--- src/rtl/timer_counter_pkg.sv ---
// Shared definitions for timer_counter: FSM encoding, register map, CTRL fields.
// TC_AUTO_RELOAD_EN enables Mode 01 (auto-reload); otherwise Mode is forced to 00 on write.
package timer_counter_pkg;

  typedef enum logic [1:0] {
    S_IDLE = 2'd0,
    S_LOAD = 2'd1,
    S_CNT  = 2'd2,
    S_INT  = 2'd3
  } tc_state_e;

  localparam logic [1:0] ADDR_CTRL   = 2'd0;
  localparam logic [1:0] ADDR_PRESET = 2'd1;
  localparam logic [1:0] ADDR_COUNT  = 2'd2;

  localparam int CTRL_EN      = 0;
  localparam int CTRL_MODE_LO = 1;
  localparam int CTRL_MODE_HI = 2;
  localparam int CTRL_IM      = 3;

  localparam logic [1:0] MODE_ONESHOT = 2'b00;
  localparam logic [1:0] MODE_RELOAD  = 2'b01;

  // Value actually stored in CTRL[3:0] for a CPU write.
  function automatic logic [3:0] ctrl_wr_filter(input logic [3:0] d);
`ifdef TC_AUTO_RELOAD_EN
    return d;
`else
    return {d[CTRL_IM], MODE_ONESHOT, d[CTRL_EN]};
`endif
  endfunction

endpackage

--- src/rtl/timer_counter.sv ---
// Programmable down-counter timer with CTRL/PRESET/COUNT registers and masked IRQ.
// Build option TC_AUTO_RELOAD_EN adds the Mode 01 periodic auto-reload behaviour.
module timer_counter
  import timer_counter_pkg::*;
#(
  parameter int WIDTH = 32
) (
  input  logic        clk,
  input  logic        reset,
  input  logic [1:0]  Addr,
  input  logic        WE,
  input  logic [31:0] Din,
  output logic [31:0] Dout,
  output logic        IRQ
);

  tc_state_e        state, state_nxt;
  logic [3:0]       ctrl;
  logic [WIDTH-1:0] preset;
  logic [WIDTH-1:0] count, count_nxt;
  logic             irq_pend;
  logic             ctrl_wr, preset_wr, auto_reload;
  logic             hw_en_clr, pend_set, pend_clr;
  logic             unused_din;

  assign ctrl_wr    = WE && (Addr == ADDR_CTRL);
  assign preset_wr  = WE && (Addr == ADDR_PRESET);
  assign unused_din = ^Din;

`ifdef TC_AUTO_RELOAD_EN
  assign auto_reload = (ctrl[CTRL_MODE_HI:CTRL_MODE_LO] == MODE_RELOAD);
`else
  assign auto_reload = 1'b0;
`endif

  // Transitions look only at the registered (pre-write) Enable.
  always_comb begin
    state_nxt = state;
    count_nxt = count;
    hw_en_clr = 1'b0;
    pend_set  = 1'b0;
    pend_clr  = 1'b0;
    case (state)
      S_IDLE: if (ctrl[CTRL_EN]) state_nxt = S_LOAD;
      S_LOAD: begin
        count_nxt = preset;
        state_nxt = S_CNT;
      end
      S_CNT: begin
        if (!ctrl[CTRL_EN]) begin
          state_nxt = S_IDLE;
        end else if (count == '0) begin
          state_nxt = S_INT;
          pend_set  = 1'b1;
        end else begin
          count_nxt = count - WIDTH'(1);
        end
      end
      S_INT: begin
        if (auto_reload) begin
          state_nxt = S_LOAD;
          pend_clr  = 1'b1;
        end else begin
          state_nxt = S_IDLE;
          hw_en_clr = 1'b1;
        end
      end
      default: state_nxt = S_IDLE;
    endcase
  end

  always_ff @(posedge clk) begin
    if (reset) begin
      state    <= S_IDLE;
      ctrl     <= '0;
      preset   <= '0;
      count    <= '0;
      irq_pend <= 1'b0;
    end else begin
      state <= state_nxt;
      count <= count_nxt;
      // A CPU CTRL write wins over the hardware Enable clear.
      if (ctrl_wr)        ctrl          <= ctrl_wr_filter(Din[3:0]);
      else if (hw_en_clr) ctrl[CTRL_EN] <= 1'b0;
      if (preset_wr) preset <= Din[WIDTH-1:0];
      if (pend_set)                  irq_pend <= 1'b1;
      else if (ctrl_wr || pend_clr)  irq_pend <= 1'b0;
    end
  end

  always_comb begin
    Dout = '0;
    case (Addr)
      ADDR_CTRL:   Dout = {28'b0, ctrl};
      ADDR_PRESET: Dout = 32'(preset);
      ADDR_COUNT:  Dout = 32'(count);
      default:     Dout = '0;
    endcase
  end

  assign IRQ = ctrl[CTRL_IM] & irq_pend;

endmodule

--- config.mk ---
export PLATFORM = ihp-sg13g2
export DESIGN_NAME = timer_counter
export DESIGN_NICKNAME = d
export VERILOG_FILES = /design/src/rtl/timer_counter_pkg.sv /design/src/rtl/timer_counter.sv
export SDC_FILE = /design/constraint.sdc
export NUM_CORES = 1
export LEC_CHECK = 0
export ABC_AREA = 1
export BUFFER_PORTS_ARGS = -buffer_cell sg13g2_buf_4
export CAP_MARGIN = 20
export CORE_ASPECT_RATIO = 0.6
export CORE_UTILIZATION = 50
export DETAILED_ROUTE_END_ITERATION = 10
export PLACE_DENSITY = 0.73
export SETUP_SLACK_MARGIN = 0.02
export SKIP_LAST_GASP = 1
export SYNTH_ARGS = -nofsm -noshare
export SYNTH_HDL_FRONTEND = slang
export SYNTH_SLANG_ARGS = --single-unit
--- constraint.sdc ---
create_clock -name clk -period 2.3 [get_ports clk]
set_input_delay 0.46 -clock clk [delete_from_list [all_inputs] [get_ports clk]]
set_output_delay 0.46 -clock clk [all_outputs]
set_load 0.01 [all_outputs]
--- ihp-sg13g2_excerpts/config.mk ---
# From ihp-sg13g2/config.mk (excerpt)
# The design's config.mk overrides what is set with ?=.
export DONT_USE_CELLS += \
sg13g2_lgcp_1 \
sg13g2_sighold \
sg13g2_slgcp_1 \
sg13g2_dfrbp_2
export IO_PLACER_V ?= Metal2
export IO_PLACER_H ?= Metal3
export CORE_MARGIN ?= 17.5
export PLACE_DENSITY ?= 0.65
export MIN_ROUTING_LAYER    ?= Metal2
export MAX_ROUTING_LAYER    ?= Metal5
--- ihp-sg13g2_excerpts/tech.lef ---
# From ihp-sg13g2/lef/sg13g2_tech.lef (excerpt)
LAYER Metal1
  TYPE ROUTING ;
  DIRECTION HORIZONTAL ;
  PITCH 0.42 ;
  WIDTH 0.16 ;
END Metal1
LAYER Metal2
  TYPE ROUTING ;
  DIRECTION VERTICAL ;
  PITCH 0.48 ;
  WIDTH 0.20 ;
END Metal2
LAYER Metal3
  TYPE ROUTING ;
  DIRECTION HORIZONTAL ;
  PITCH 0.42 ;
  WIDTH 0.20 ;
END Metal3
LAYER Metal4
  TYPE ROUTING ;
  DIRECTION VERTICAL ;
  PITCH 0.48 ;
  WIDTH 0.20 ;
END Metal4
LAYER Metal5
  TYPE ROUTING ;
  DIRECTION HORIZONTAL ;
  PITCH 0.42 ;
  WIDTH 0.20 ;
END Metal5
# From ihp-sg13g2/lef/sg13g2_stdcell.lef (excerpt)
SITE CoreSite
  CLASS CORE ;
  SIZE 0.48 BY 3.78 ;
END CoreSite
--- ihp-sg13g2_excerpts/setRC.tcl ---
# From ihp-sg13g2/setRC.tcl (excerpt)
# kohm/um and pF/um, for estimates until the routed wires are extracted.
set_layer_rc -layer Metal2 -resistance 2.53519E-03 -capacitance 1.69121E-04
set_layer_rc -layer Metal3 -resistance 1.54329E-03 -capacitance 1.82832E-04
set_layer_rc -layer Metal4 -resistance 6.31424E-04 -capacitance 1.66454E-04
set_layer_rc -layer Metal5 -resistance 6.84051E-04 -capacitance 8.57431E-05
set_wire_rc -signal -resistance 2.07259E-03 -capacitance 1.73072E-04
set_wire_rc -clock -resistance 2.48603E-03 -capacitance 1.44812E-04
--- ihp-sg13g2_excerpts/cells.lib ---
/* Parts of the Liberty data used for synthesis and timing (excerpt, values as in the source). It
   holds, for a selection of cell families, the type with the most total area after synthesis of the
   first run. It also covers part of the worst setup path after synthesis of the first run. Some of
   that path's arcs have their delay table, with only the index points near the path's slews and
   loads. Further tables are examples, with their first few index points only. Everything else is
   left out. */
/* ihp-sg13g2/lib/sg13g2_stdcell_typ_1p20V_25C.lib */
library (sg13g2_stdcell_typ_1p20V_25C) {
  delay_model : table_lookup;
  capacitive_load_unit (1,pf);
  leakage_power_unit : "1pW";
  time_unit : "1ns";
  voltage_unit : "1V";
  input_threshold_pct_fall : 50;
  input_threshold_pct_rise : 50;
  nom_temperature : 25;
  nom_voltage : 1.2;
  output_threshold_pct_fall : 50;
  output_threshold_pct_rise : 50;
  slew_lower_threshold_pct_fall : 20;
  slew_lower_threshold_pct_rise : 20;
  slew_upper_threshold_pct_fall : 80;
  slew_upper_threshold_pct_rise : 80;
  operating_conditions (sg13g2_stdcell_typ_1p20V_25C) {
    process : 1;
    temperature : 25;
    voltage : 1.2;
  }
  power_lut_template (POWER_7x7ds1) {
    variable_1 : input_transition_time;
    variable_2 : total_output_net_capacitance;
  }
  lu_table_template (TIMING_DELAY_7x7ds1) {
    variable_1 : input_net_transition;
    variable_2 : total_output_net_capacitance;
  }
  power_lut_template (passive_POWER_7x1ds1) {
    variable_1 : input_transition_time;
  }
  cell (sg13g2_buf_8) {
    area : 23.5872;
    pin (X) {
      direction : "output";
      function : "A";
      timing () {
        related_pin : "A";
        timing_sense : positive_unate;
        timing_type : combinational;
        cell_fall (TIMING_DELAY_7x7ds1) {
          index_1 ("0.0186, 0.0966, 0.174");
          index_2 ("0.001, 0.1872");
          values ( \
            "0.0630408, 0.128584", \
            "0.100198, 0.166951", \
            "0.124937, 0.193854" \
          );
        }
      }
    }
    pin (A) {
      direction : "input";
      capacitance : 0.00856578;
    }
  }
  cell (sg13g2_dfrbpq_1) {
    area : 48.9888;
    cell_leakage_power : 510.516;
    pin (Q) {
      direction : "output";
      function : "IQ";
      timing () {
        related_pin : "CLK";
        timing_sense : non_unate;
        timing_type : rising_edge;
        cell_fall (TIMING_DELAY_7x7ds1) {
          index_1 ("0.0186, 0.0966, 0.174");
          index_2 ("0.001, 0.0234, 0.039");
          values ( \
            "0.154285, 0.209118, 0.243731", \
            "0.191894, 0.246853, 0.281603", \
            "0.217177, 0.272107, 0.306819" \
          );
        }
      }
    }
    pin (CLK) {
      direction : "input";
      capacitance : 0.00276968;
      internal_power () {
        rise_power (passive_POWER_7x1ds1) {
          index_1 ("0.0186, 0.0966");
          values ( \
            "0.0110468, 0.0106605" \
          );
        }
      }
    }
    pin (D) {
      direction : "input";
      capacitance : 0.00141962;
    }
    pin (RESET_B) {
      direction : "input";
      capacitance : 0.00508666;
    }
    ff (IQ,IQN) {
      clear : "RESET_B'";
      clocked_on : "CLK";
      next_state : "D";
    }
  }
  cell (sg13g2_nand2_1) {
    area : 7.2576;
    cell_leakage_power : 81.2456;
    pin (Y) {
      direction : "output";
      function : "!(A*B)";
      timing () {
        related_pin : "A";
        timing_sense : negative_unate;
        timing_type : combinational;
        cell_rise (TIMING_DELAY_7x7ds1) {
          index_1 ("0.0186, 0.0966, 0.174");
          index_2 ("0.001, 0.0234, 0.039");
          values ( \
            "0.022718, 0.0868603, 0.130096", \
            "0.0437056, 0.129513, 0.174291", \
            "0.0541793, 0.163308, 0.213434" \
          );
        }
      }
      internal_power () {
        related_pin : "B";
        rise_power (POWER_7x7ds1) {
          index_1 ("0.0186, 0.0966, 0.174");
          index_2 ("0.001, 0.0234");
          values ( \
            "0.00191815, 0.00206323", \
            "0.00176814, 0.00192937", \
            "0.00188254, 0.00186873" \
          );
        }
      }
    }
    pin (A) {
      direction : "input";
      capacitance : 0.00288593;
    }
    pin (B) {
      direction : "input";
      capacitance : 0.00297812;
    }
  }
  cell (sg13g2_nand2_2) {
    area : 10.8864;
    pin (Y) {
      direction : "output";
      function : "!(A*B)";
      timing () {
        related_pin : "A";
        timing_sense : negative_unate;
        timing_type : combinational;
        cell_rise (TIMING_DELAY_7x7ds1) {
          index_1 ("0.0966, 0.174");
          index_2 ("0.001, 0.0468, 0.078");
          values ( \
            "0.0389719, 0.129352, 0.17423", \
            "0.0479238, 0.162963, 0.213153" \
          );
        }
      }
    }
    pin (A) {
      direction : "input";
      capacitance : 0.00559162;
    }
    pin (B) {
      direction : "input";
      capacitance : 0.00571313;
    }
  }
  cell (sg13g2_nand3_1) {
    area : 9.072;
    pin (Y) {
      direction : "output";
      function : "!(A*B*C)";
      timing () {
        related_pin : "A";
        timing_sense : negative_unate;
        timing_type : combinational;
        cell_fall (TIMING_DELAY_7x7ds1) {
          index_1 ("0.0966, 0.174");
          index_2 ("0.001, 0.0234");
          values ( \
            "0.0694206, 0.217081", \
            "0.0856332, 0.252329" \
          );
        }
      }
    }
    pin (A) {
      direction : "input";
      capacitance : 0.00287977;
    }
    pin (B) {
      direction : "input";
      capacitance : 0.00300949;
    }
    pin (C) {
      direction : "input";
      capacitance : 0.00297917;
    }
  }
  cell (sg13g2_nor2_2) {
    area : 10.8864;
    pin (Y) {
      direction : "output";
      function : "!(A+B)";
      timing () {
        related_pin : "B";
        timing_sense : negative_unate;
        timing_type : combinational;
        cell_rise (TIMING_DELAY_7x7ds1) {
          index_1 ("0.0186, 0.0966");
          index_2 ("0.001, 0.0234");
          values ( \
            "0.0310609, 0.0993172", \
            "0.0515849, 0.133242" \
          );
        }
      }
    }
    pin (A) {
      direction : "input";
      capacitance : 0.00580332;
    }
    pin (B) {
      direction : "input";
      capacitance : 0.00560432;
    }
  }
  cell (sg13g2_nor3_2) {
    area : 16.3296;
    pin (Y) {
      direction : "output";
      function : "!(A+B+C)";
      timing () {
        related_pin : "C";
        timing_sense : negative_unate;
        timing_type : combinational;
        cell_rise (TIMING_DELAY_7x7ds1) {
          index_1 ("0.0966, 0.174, 0.3294");
          index_2 ("0.001, 0.0468");
          values ( \
            "0.0695274, 0.282839", \
            "0.0837911, 0.313448", \
            "0.103388, 0.372808" \
          );
        }
      }
    }
    pin (A) {
      direction : "input";
      capacitance : 0.00575969;
    }
    pin (B) {
      direction : "input";
      capacitance : 0.0057518;
    }
    pin (C) {
      direction : "input";
      capacitance : 0.00557185;
    }
  }
  cell (sg13g2_o21ai_1) {
    area : 9.072;
    cell_leakage_power : 126.64;
    pin (Y) {
      direction : "output";
      function : "!((A1+A2)*B1)";
    }
    pin (A1) {
      direction : "input";
      capacitance : 0.00337155;
    }
    pin (A2) {
      direction : "input";
      capacitance : 0.0033406;
    }
    pin (B1) {
      direction : "input";
      capacitance : 0.00320963;
    }
  }
}
Cells and area after synthesis of the first run, for the excerpt's cell types --
Cells by type:
- dfrbpq_1 | count 69, total area 3380.2 um^2
- nand2_1 | count 135, total area 979.8 um^2
- o21ai_1 | count 84, total area 762.0 um^2
- nand3_1 | count 30, total area 272.2 um^2
- nand2_2 | count 10, total area 108.9 um^2
- buf_8 | count 3, total area 70.8 um^2
- nor2_2 | count 6, total area 65.3 um^2
- nor3_2 | count 3, total area 49.0 um^2
- other types (17) | count 264, total area 2030.2 um^2
- total | count 604, total area 7718.3 um^2

Cell delays on the worst setup path before layout of the first run --
Ideal clock, no wire load.
Launch: path type flip-flop to flip-flop, clock arrival at the launching flip-flop 0.0000 ns
Arcs:
- dfrbpq_1 | arc CLK->Q, transitions rise->fall, input transition 0.0000 ns, load capacitance 0.0084 pF, cell delay 0.1635 ns
- buf_8 | arc A->X, transitions fall->fall, input transition 0.0358 ns, load capacitance 0.0237 pF, cell delay 0.0792 ns
- nor2_2 | arc A->Y, transitions fall->rise, input transition 0.0250 ns, load capacitance 0.0088 pF, cell delay 0.0646 ns
- nand4_1 | arc A->Y, transitions rise->fall, input transition 0.0619 ns, load capacitance 0.0140 pF, cell delay 0.1778 ns
- nor3_2 | arc C->Y, transitions fall->rise, input transition 0.1889 ns, load capacitance 0.0117 pF, cell delay 0.1400 ns
- nand3_1 | arc A->Y, transitions rise->fall, input transition 0.1311 ns, load capacitance 0.0112 pF, cell delay 0.1474 ns
- nor3_2 | arc C->Y, transitions fall->rise, input transition 0.1289 ns, load capacitance 0.0198 pF, cell delay 0.1657 ns
- nand3_1 | arc A->Y, transitions rise->fall, input transition 0.1693 ns, load capacitance 0.0111 pF, cell delay 0.1592 ns
- nor3_2 | arc C->Y, transitions fall->rise, input transition 0.1348 ns, load capacitance 0.0118 pF, cell delay 0.1285 ns
- nand3_1 | arc A->Y, transitions rise->fall, input transition 0.1241 ns, load capacitance 0.0114 pF, cell delay 0.1467 ns
- nand2_2 | arc A->Y, transitions fall->rise, input transition 0.1293 ns, load capacitance 0.0257 pF, cell delay 0.0971 ns
- nand2_2 | arc A->Y, transitions rise->fall, input transition 0.0799 ns, load capacitance 0.0268 pF, cell delay 0.1100 ns
- buf_8 | arc A->X, transitions fall->fall, input transition 0.0979 ns, load capacitance 0.0444 pF, cell delay 0.1162 ns
- nand2_1 | arc A->Y, transitions fall->rise, input transition 0.0344 ns, load capacitance 0.0029 pF, cell delay 0.0329 ns
- nand2_1 | arc A->Y, transitions rise->fall, input transition 0.0321 ns, load capacitance 0.0055 pF, cell delay 0.0534 ns
- nor2_2 | arc B->Y, transitions fall->rise, input transition 0.0561 ns, load capacitance 0.0014 pF, cell delay 0.0423 ns
End of the path: data arrival time 1.8246 ns, required time 2.1805 ns, path slack 0.3559 ns

==> results of run 1 <==
routing by layer:
layer,vias to the layer above,routed length [um]
Metal1,2337,-
Metal2,1961,8290
Metal3,114,8070
Metal4,6,586
Metal5,-,49
kinds of logic (layout without fill, tap and decap cells):
kind of cell / count (synthesis) / in the layout
flip-flops: 69 / 69
XOR/XNOR: 7 / 7
AND/OR/NAND/NOR: 266 / 266
buffers and inverters: 118 / 267
other: 1 / 69
AO/OA/AOI/OAI: 143 / 143
power groups by stage:
stage          combinational [uW]  clock, uW  sequential, uW
2_1_floorplan                 224          0            1720
3_3_place_gp                  340          0            1730
3_5_place_dp                  347          0            1730
4_1_cts                       350       1520            1710
5_1_grt                       441       1560            1720
6_report                      396       1490            1710
path summary, 6_finish.rpt:
| path | start | endpoint | slack [ns] | cells after the start |
|---|---|---|---|---|
| setup / recovery | count[3]$_SDFFE_PP0P_ | count[5]$_SDFFE_PP0P_ | 0.07 | 16 |
| hold / removal | irq_pend$_SDFFE_PP0P_ | irq_pend$_SDFFE_PP0P_ | 0.31 | 2 |
| setup reg to reg | count[3]$_SDFFE_PP0P_ | count[5]$_SDFFE_PP0P_ | 0.07 | 16 |
| hold reg to reg | irq_pend$_SDFFE_PP0P_ | irq_pend$_SDFFE_PP0P_ | 0.31 | 2 |
state kept, by name, summed over array words and instances (netlist names):
signal	count
count	32
preset	32
ctrl	2
irq_pend	1
state	2
layout make-up:
class                           count  area (um^2)  share of cell area [%]
Multi-Input combinational cell    416         3560                    34.2
Inverter                           85          464                    4.46
Clock inverter                     11         59.9                   0.575
Tie cell                           69          501                    4.81
Clock buffer                       17          749                    7.19
Timing Repair Buffer              154         1690                    16.3
Sequential cell                    69         3380                    32.5
repair_timing:
action                                  4_1_cts  5_1_grt
gates resized for setup                       0        4
endpoints found under the setup margin        0       32
setup buffers                                 0       30
through the flow:
| step | instances | area, um^2 |
|---|---|---|
| floorplan | 672 | 8210 |
| global placement | 766 | 9390 |
| detailed placement | 766 | 9390 |
| CTS | 794 | 10200 |
| global route | 821 | 10400 |
| finish | 821 | 10400 |
synthesized netlist by cell type (2+ instances only):
cell	instances	area (um^2)
nand4_1	4	43.5
nor2_2	6	65.3
buf_1	27	196
o21ai_1	84	762
nand2b_1	8	72.6
buf_4	2	29.0
nor4_1	3	32.7
nand3_1	30	272
nor2b_1	9	81.6
a21oi_1	54	490
dfrbpq_1	69	3380
nor3_1	7	63.5
a22oi_1	4	43.4
xnor2_1	7	102
buf_8	3	70.8
nor3_2	3	49.0
nor2_1	49	356
nand2_2	10	109
inv_1	85	463
nand2_1	135	980
critical path, delay by kind of cell, from the launching register on:
kind | cells | cell delay (ns)
buffers and inverters | 4 | 0.43
DFF | 1 | 0.21
and+or+nand+nor | 12 | 1.46
==> results.cfg, run 1 <==
[status]
status = finished with violations
violations = max-fanout violations

[grt]
top_usage_layer = Metal2
overflow = 0
grt_pass1_vias = 4407
antenna_found_initial = 0
track_usage_pct = 8.87
grt_start_max_net_pins = 17
grt_pass1_wl_um = 26800
grtUsagemetal4_pct = 0
grt_util_metal3_pct = 15.2
gr-usage-metal2_pct = 20.9

[critical_path]
crit_path_cell_trace = inv_1 -> nand4_1 -> buf_2 -> nor3_2 -> nand3_1 -> nor3_2 -> nand3_1 -> nor3_2 -> nand3_1 -> nand2_2 -> nand2_2 -> buf_4 -> buf_1 -> nand2_2 -> nand2_1 -> nor2_1
critPathMaxStageDelay_ns = 0.21
path_class = flop to flop
crit_path_end_kind = flop
cp_max_fo = 8
crit_slowest_cell = dfrbpq_1
cp.required_ns = 2.46
critPathArrivalTime_ns = 2.39
critPathLaunchType = flop

[pwr]
finalPower_uw = 3600
power_switching_uw = 694
seqPwrFrac_pct = 47.6
p_leak_uw = 0.363
swShare_pct = 19.3
internal_power_uw = 2910
clkPwrFrac_pct = 41.4
power_frac_comb_pct = 11.0
power_density_nw_per_um2 = 346
ir_drop_mv = 13.5

[synthesis]
synth.distinct_cells = 25
yosysWarnings = 1
synth_comb_area_leader = simple AND/OR/NAND/NOR gates
synth_cells = 604
synth_compound_area_share_pct = 17.0
synth_flop_cell = dfrbpq_1
ys_ff_latch = 69
syn_area_um2 = 7720
synth_simple_gate_area_share_pct = 27.9
yosysSeqAreaShare_pct = 43.8
syn_area_per_cell_um2 = 12.8
yosys-mux-area-fraction_pct = 0
synth-xor-area-share_pct = 1.32

[timing]
fmax_mhz = 449
whs_ns = 0.313
drv_fanout = 1
fin_ws_ns = 0.0719
skew_ns = 0.00605
slew_violations = 0
fin_tns_setup_ns = 0
min_period_ns = 2.23
relSlewSlack_pct = 82.1
final-setup-viol-count = 0
hold_violations = 0
rsz0062_at_grt = yes
post-route-period-util_pct = 96.9
max_slew.worst_pin.slew_ns = 0.449

[routing]
dr_total_vias = 4418
drtIter0Drc = 300
drc = 0
viasPerCell = 5.38
wl_per_cell_um = 20.7
wirelength_um = 17000
dr.pass1.iters = 5
ant_nets = 0

[floorplan]
die_h_um = 131
start_util_pct = 51.1
io_pins = 70
chipWidth_um = 195
core-area_um2 = 15100
tap_cells = 0
die-area_um2 = 25600
num_rows = 25

[clock_network]
numCtsBuffers = 17
hold_buffers = 0
clockRootBuffer = buf_8
cts_tree = done
clk_latency_ns = 0.29
cts_buffer_depth = 2
cts-htree-levels = 4
clock_sinks = 69
path_clk_slew_ns = 0.03

[worst_hold_path]
hold_class = flop to flop

[place]
gp_routability_congestion = 0.508
port-buffer-count = 69
dp_hpwl_um = 13000
place_ws_ns = 0.0607

[finish]
drive_above_1_share_pct = 14.7
n_fill_cell = 753
fin_nets = 849
antenna_cells = 0
layout_common_cells = nand2_1, inv_1, o21ai_1
fin_util_pct = 69.0
area_growth_pct = 35.0
final_common_cell = nand2_1

[run]
maxCapViolCount = 0
No activity file was read; power rests on OpenSTA's default activity.
==> inputs of run 2 (changes only) <==
- ABC_AREA: 1 -> 0
==> run 2 against run 1 <==
Effect of this change:
- the flow still finishes with violations (max-fanout violations)
- power fell by 8.7%
- sequential share of layout area grew 1.8 points
- worst setup slack better by 0.33 ns
- largest power group unchanged
==> results.cfg, run 2 <==
[status]
status = finished with violations
violations = max-fanout violations

[floorplan]
die-area_um2 = 25500
die_h_um = 131
num_rows = 24
chipWidth_um = 195
start_util_pct = 52.9
tap_cells = 0
core-area_um2 = 14500
io_pins = 70

[routing]
wl_metal3_um = 7910
ant_nets = 0
dr_total_vias = 4178
drc = 0
dr.pass1.iters = 4
drtIter0Drc = 220
route.metal4.wl_um = 535
viasPerCell = 5.84
wl_per_cell_um = 23.2
wirelength_um = 16600
wl_metal2_um = 8130

[finish]
area_growth_pct = 29.0
final_area_um2 = 9860
fin_nets = 743
layout_common_cells = nand2_1, a21oi_1, dfrbpq_1, tiehi, buf_4
reg.largest.list = count: 32 flops, preset: 32 flops
final_cell_count_no_fill = 715
fin_util_pct = 68.2
final_common_cell = nand2_1
drive_above_1_share_pct = 13.8
antenna_cells = 0

[synthesis]
synth.area.top_cells = dfrbpq_1, a21oi_1, nand2_1
synth_cells = 540
yosysWarnings = 1
yosysTopAreaCell = dfrbpq_1
synth.distinct_cells = 32
synth_flop_cell = dfrbpq_1
synth.top_cell.area_share_pct = 44.2
syn_area_um2 = 7650
syn_area_per_cell_um2 = 14.2
yosys-top-cells-count = nand2_1, a21oi_1, dfrbpq_1, o21ai_1, a22oi_1
yosysMostFrequentCell = nand2_1
yosysSeqAreaShare_pct = 44.2
ys_ff_latch = 69

[critical_path]
r2r_start = count[18]$_SDFFE_PP0P_
crit_slowest_cell = nand4_1
cp.required_ns = 2.46
path_class = flop to flop
critPathMaxStageDelay_ns = 0.30
cp_max_fo = 8
crit_path_end_kind = flop
critPathArrivalTime_ns = 2.06
worstSetupStartpoint = count[18]$_SDFFE_PP0P_
critPathLaunchType = flop
crit_path_cell_trace = nor4_2 -> nand4_1 -> nor4_2 -> a21o_1 -> buf_1 -> buf_1 -> o21ai_1 -> a21oi_1

[clock_network]
cts_tree = done
clockRootBuffer = buf_8
hold_buffers = 0
clock_sinks = 69
cts_resized = 0
clk_latency_ns = 0.29
path_clk_slew_ns = 0.03
cts-htree-levels = 4
cts_buffer_depth = 2
numCtsBuffers = 17
cts_setup_buffers = 0

[timing]
drv_fanout = 1
fmax_mhz = 527
slew_violations = 0
final-setup-viol-count = 0
min_period_ns = 1.90
skew_ns = 0.00366
hold_violations = 0
rsz0062_at_grt = no
relSlewSlack_pct = 81.9
fin_ws_ns = 0.403
fin_tns_setup_ns = 0
post-route-period-util_pct = 82.5
max_slew.worst_pin.slew_ns = 0.453

[place]
dp_hpwl_um = 13000
dpl_cell_area_um2 = 9060
dp_cells = 687
place_ws_ns = 0.423
gp_routability_congestion = 0.507
port-buffer-count = 69

[grt]
track_usage_pct = 8.86
grt_pass1_vias = 4273
grt_pass1_wl_um = 26400
grt_start_max_net_pins = 17
antenna_found_initial = 0
overflow = 0

[run]
maxCapViolCount = 0

[worst_hold_path]
hold_class = flop to flop
worstHoldStart = preset[21]$_SDFFE_PP0P_

[pwr]
p_leak_uw = 0.348
power_density_nw_per_um2 = 333
ir_drop_mv = 6.71
run 2: changes by cell type after synthesis, sizes merged, moves of 19 or more:
cell	change
and2	+19
a22oi	+35
nor2	-29
o21ai	-39
a21oi	+30
inv	-47
nand3	-24
nand2	-49
run 2: final timing paths:
kind                                           endpoint  slack, ns  depth (start not counted)
worst min-delay path            preset[21]$_SDFFE_PP0P_       0.31                          2
worst min register to register  preset[21]$_SDFFE_PP0P_       0.31                          2
worst max register to register   count[18]$_SDFFE_PP0P_       0.40                          8
worst max-delay path             count[18]$_SDFFE_PP0P_       0.40                          8
run 2: cells by family (layout without fill, tap and decap cells):
family | after synthesis | in the layout | share of synthesized area (%)
simple gates | 206 | 206 | 22.9
buf+inv | 85 | 192 | 9.47
other cells | 1 | 69 | 0.0949
flops | 69 | 69 | 44.2
mux | 7 | 7 | 1.66
compound gates | 172 | 172 | 21.6
run 2: final cells by class:
class / instances / area, um^2
fill: 742 / 4590
tie: 69 / 501
clock buffer: 17 / 749
inverter: 38 / 207
multi-input combinational: 385 / 3530
sequential: 69 / 3380
timing repair buffer: 126 / 1430
clock inverter: 11 / 59.9
run 2: routing by layer:
metal	up-vias	GRT usage, %	part of all wire [%]
Metal1	2167	-	-
Metal2	1900	20.8	49
Metal3	109	15.2	48
Metal4	2	0	3.2
Metal5	-	0	0.024
run 2: worst max-delay path, delay by kind of cell (launching register included):
| family | cells | cell delay [ns] |
|---|---|---|
| buffers and inverters | 2 | 0.32 |
| AND/OR/NAND/NOR | 3 | 0.77 |
| AO/OA/AOI/OAI | 3 | 0.44 |
| flip-flops | 1 | 0.23 |
run 2: power by group:
group          internal [uW]  total [uW]  switching [uW]
clock                   1050        1490             437
sequential              1650        1660            10.7
combinational           61.0         137            76.2
total                   2760        3290             524
run 2: through the flow:
| step | total power [uW] | hold slack, ns |
|---|---|---|
| 3_5_place_dp | 1810 | 0.308 |
| 3_3_place_gp | 1810 | 0.303 |
| 6_report | 3290 | 0.314 |
| 2_1_floorplan | 1740 | 0.277 |
| 5_1_grt | 3370 | 0.299 |
| 4_1_cts | 3300 | 0.307 |
==> inputs of run 3 (changes only) <==
- PLACE_DENSITY: 0.73 -> 0.76
- clock period: 2.3 -> 1.5 ns (I/O delays scaled with it)
==> run 3 against run 2 <==
Effect of this change:
- sequential share of layout area decreased by 1.7 points
- critical endpoint is now count[5]$_SDFFE_PP0P_
- count of clock-buffer cells in the layout unchanged
- the run still ends with max-fanout violations unresolved
- critical path depth unchanged
- power increased by 54%
- clock skew increased by 0.0027 ns
- flip-flop and latch count unchanged
- sequential power increased by 53%
- critical path type unchanged
- cell count increased by 4.6%
- first-iteration DRC count increased by 9.5%
- worst setup slack got worse by 0.36 ns
==> results.cfg, run 3 (synthesis results as in run 2) <==
[floorplan]
die_h_um = 131
die-area_um2 = 25500
tap_cells = 0
start_util_pct = 52.9
chipWidth_um = 195
num_rows = 24
core-area_um2 = 14500
io_pins = 70

[timing]
min_period_ns = 1.46
post-route-period-util_pct = 97.2
final-setup-viol-count = 0
whs_ns = 0.158
slew_violations = 0
skew_ns = 0.00636
fin_ws_ns = 0.0424
fin_tns_setup_ns = 0
relSlewSlack_pct = 90.3
max_slew.worst_pin.slew_ns = 0.243
drv_fanout = 1
fmax_mhz = 686
hold_violations = 0
rsz0062_at_grt = yes

[pwr]
swShare_pct = 16.3
clkPwrFrac_pct = 45.5
power_frac_comb_pct = 4.4
internal_power_uw = 4250
ir_drop_mv = 13.8
power_density_nw_per_um2 = 489
power_switching_uw = 826
finalPower_uw = 5070
p_leak_uw = 0.326
seqPwrFrac_pct = 50.1

[routing]
drtIter0Drc = 241
dr_total_vias = 4266
ant_nets = 0
dr.pass1.iters = 4
wl_per_cell_um = 22.4
wirelength_um = 16800
viasPerCell = 5.70
drc = 0

[critical_path]
critPathArrivalTime_ns = 1.63
cpLargestDelayFamily = simple AND/OR/NAND/NOR gates
crit_buf_inv = 2
cp_max_fo = 6
cp.required_ns = 1.67
crit_path_end_kind = flop
crit_slowest_cell = dfrbpq_1
critPathLaunchType = flop
path_class = flop to flop
crit_path_cell_trace = nor3_1 -> nand4_1 -> nor4_2 -> a21o_2 -> buf_8 -> buf_2 -> o21ai_1 -> a21oi_1
critPathMaxStageDelay_ns = 0.21

[place]
place_ws_ns = -0.00940
gp_routability_congestion = 0.503
port-buffer-count = 69
dp_hpwl_um = 12800

[clock_network]
cts-htree-levels = 4
clk_latency_ns = 0.30
clockRootBuffer = buf_8
hold_buffers = 0
clock_sinks = 69
path_clk_slew_ns = 0.03
cts_tree = done
cts_buffer_depth = 2
numCtsBuffers = 17

[grt]
grt_pass1_wl_um = 26900
antenna_found_initial = 0
grt_pass1_vias = 4365
overflow = 0
track_usage_pct = 8.91
grt_start_max_net_pins = 17

[finish]
final_common_cell = nand2_1
reg.largest.list = count: 32 flops, preset: 32 flops
antenna_cells = 0
drive_above_1_share_pct = 18.3
fin_nets = 776
layout_common_cells = nand2_1, a21oi_1, buf_4
area_growth_pct = 35.8

[status]
status = finished with violations
violations = max-fanout violations

[run]
maxCapViolCount = 0

[worst_hold_path]
hold_class = input port to flop
## run 3: cell count changes in the layout (fill, tap and decap cells not counted), sizes merged
cell,before,now
buf,143,176
## run 3: metal layers
layer | vias up | wire (um) | track usage (%)
Metal5 | - | 0 | 0
Metal4 | 0 | 519 | 0.0700
Metal3 | 99 | 8000 | 15.4
Metal2 | 1941 | 8260 | 20.7
Metal1 | 2226 | - | -
## run 3: path summary, 6_finish.rpt
check                     startpoint                 endpoint  slack (ns)  cells after the start
max reg2reg   count[22]$_SDFFE_PP0P_    count[5]$_SDFFE_PP0P_        0.04                      8
min                            reset  preset[31]$_SDFFE_PP0P_        0.16                      2
min reg2reg  preset[11]$_SDFFE_PP0P_  preset[11]$_SDFFE_PP0P_        0.31                      2
max           count[22]$_SDFFE_PP0P_    count[5]$_SDFFE_PP0P_        0.04                      8
## run 3: layout make-up
cell class / instances / area, um^2
fill: 714 / 4070
multi-input combinational: 385 / 3560
sequential: 69 / 3380
timing repair buffer: 159 / 1930
clock buffer: 17 / 749
tie: 69 / 501
inverter: 38 / 207
clock inverter: 11 / 59.9
## run 3: per-stage QoR
step	cell area [um^2]	util (%)	cells
floorplan	8140	-	608
global placement	9300	64.3	709
detailed placement	9300	64.3	709
CTS	10100	70.0	739
global route	10400	71.8	748
finish	10400	71.8	748
## run 3: power by group through the flow
stage	Sequential [uW]	Combinational (uW)	Clock, uW
2_1_floorplan	2560	108	0
3_3_place_gp	2570	209	0
3_5_place_dp	2570	214	0
4_1_cts	2540	215	2330
5_1_grt	2550	244	2430
6_report	2540	221	2310
## run 3: repair_timing
| action | CTS | global route |
|---|---|---|
| cloned | 0 | 0 |
| pin swaps | 3 | 40 |
| setup buffers | 2 | 10 |
| endpoints found under the setup margin | 17 | 34 |
| gates resized for setup | 0 | 27 |
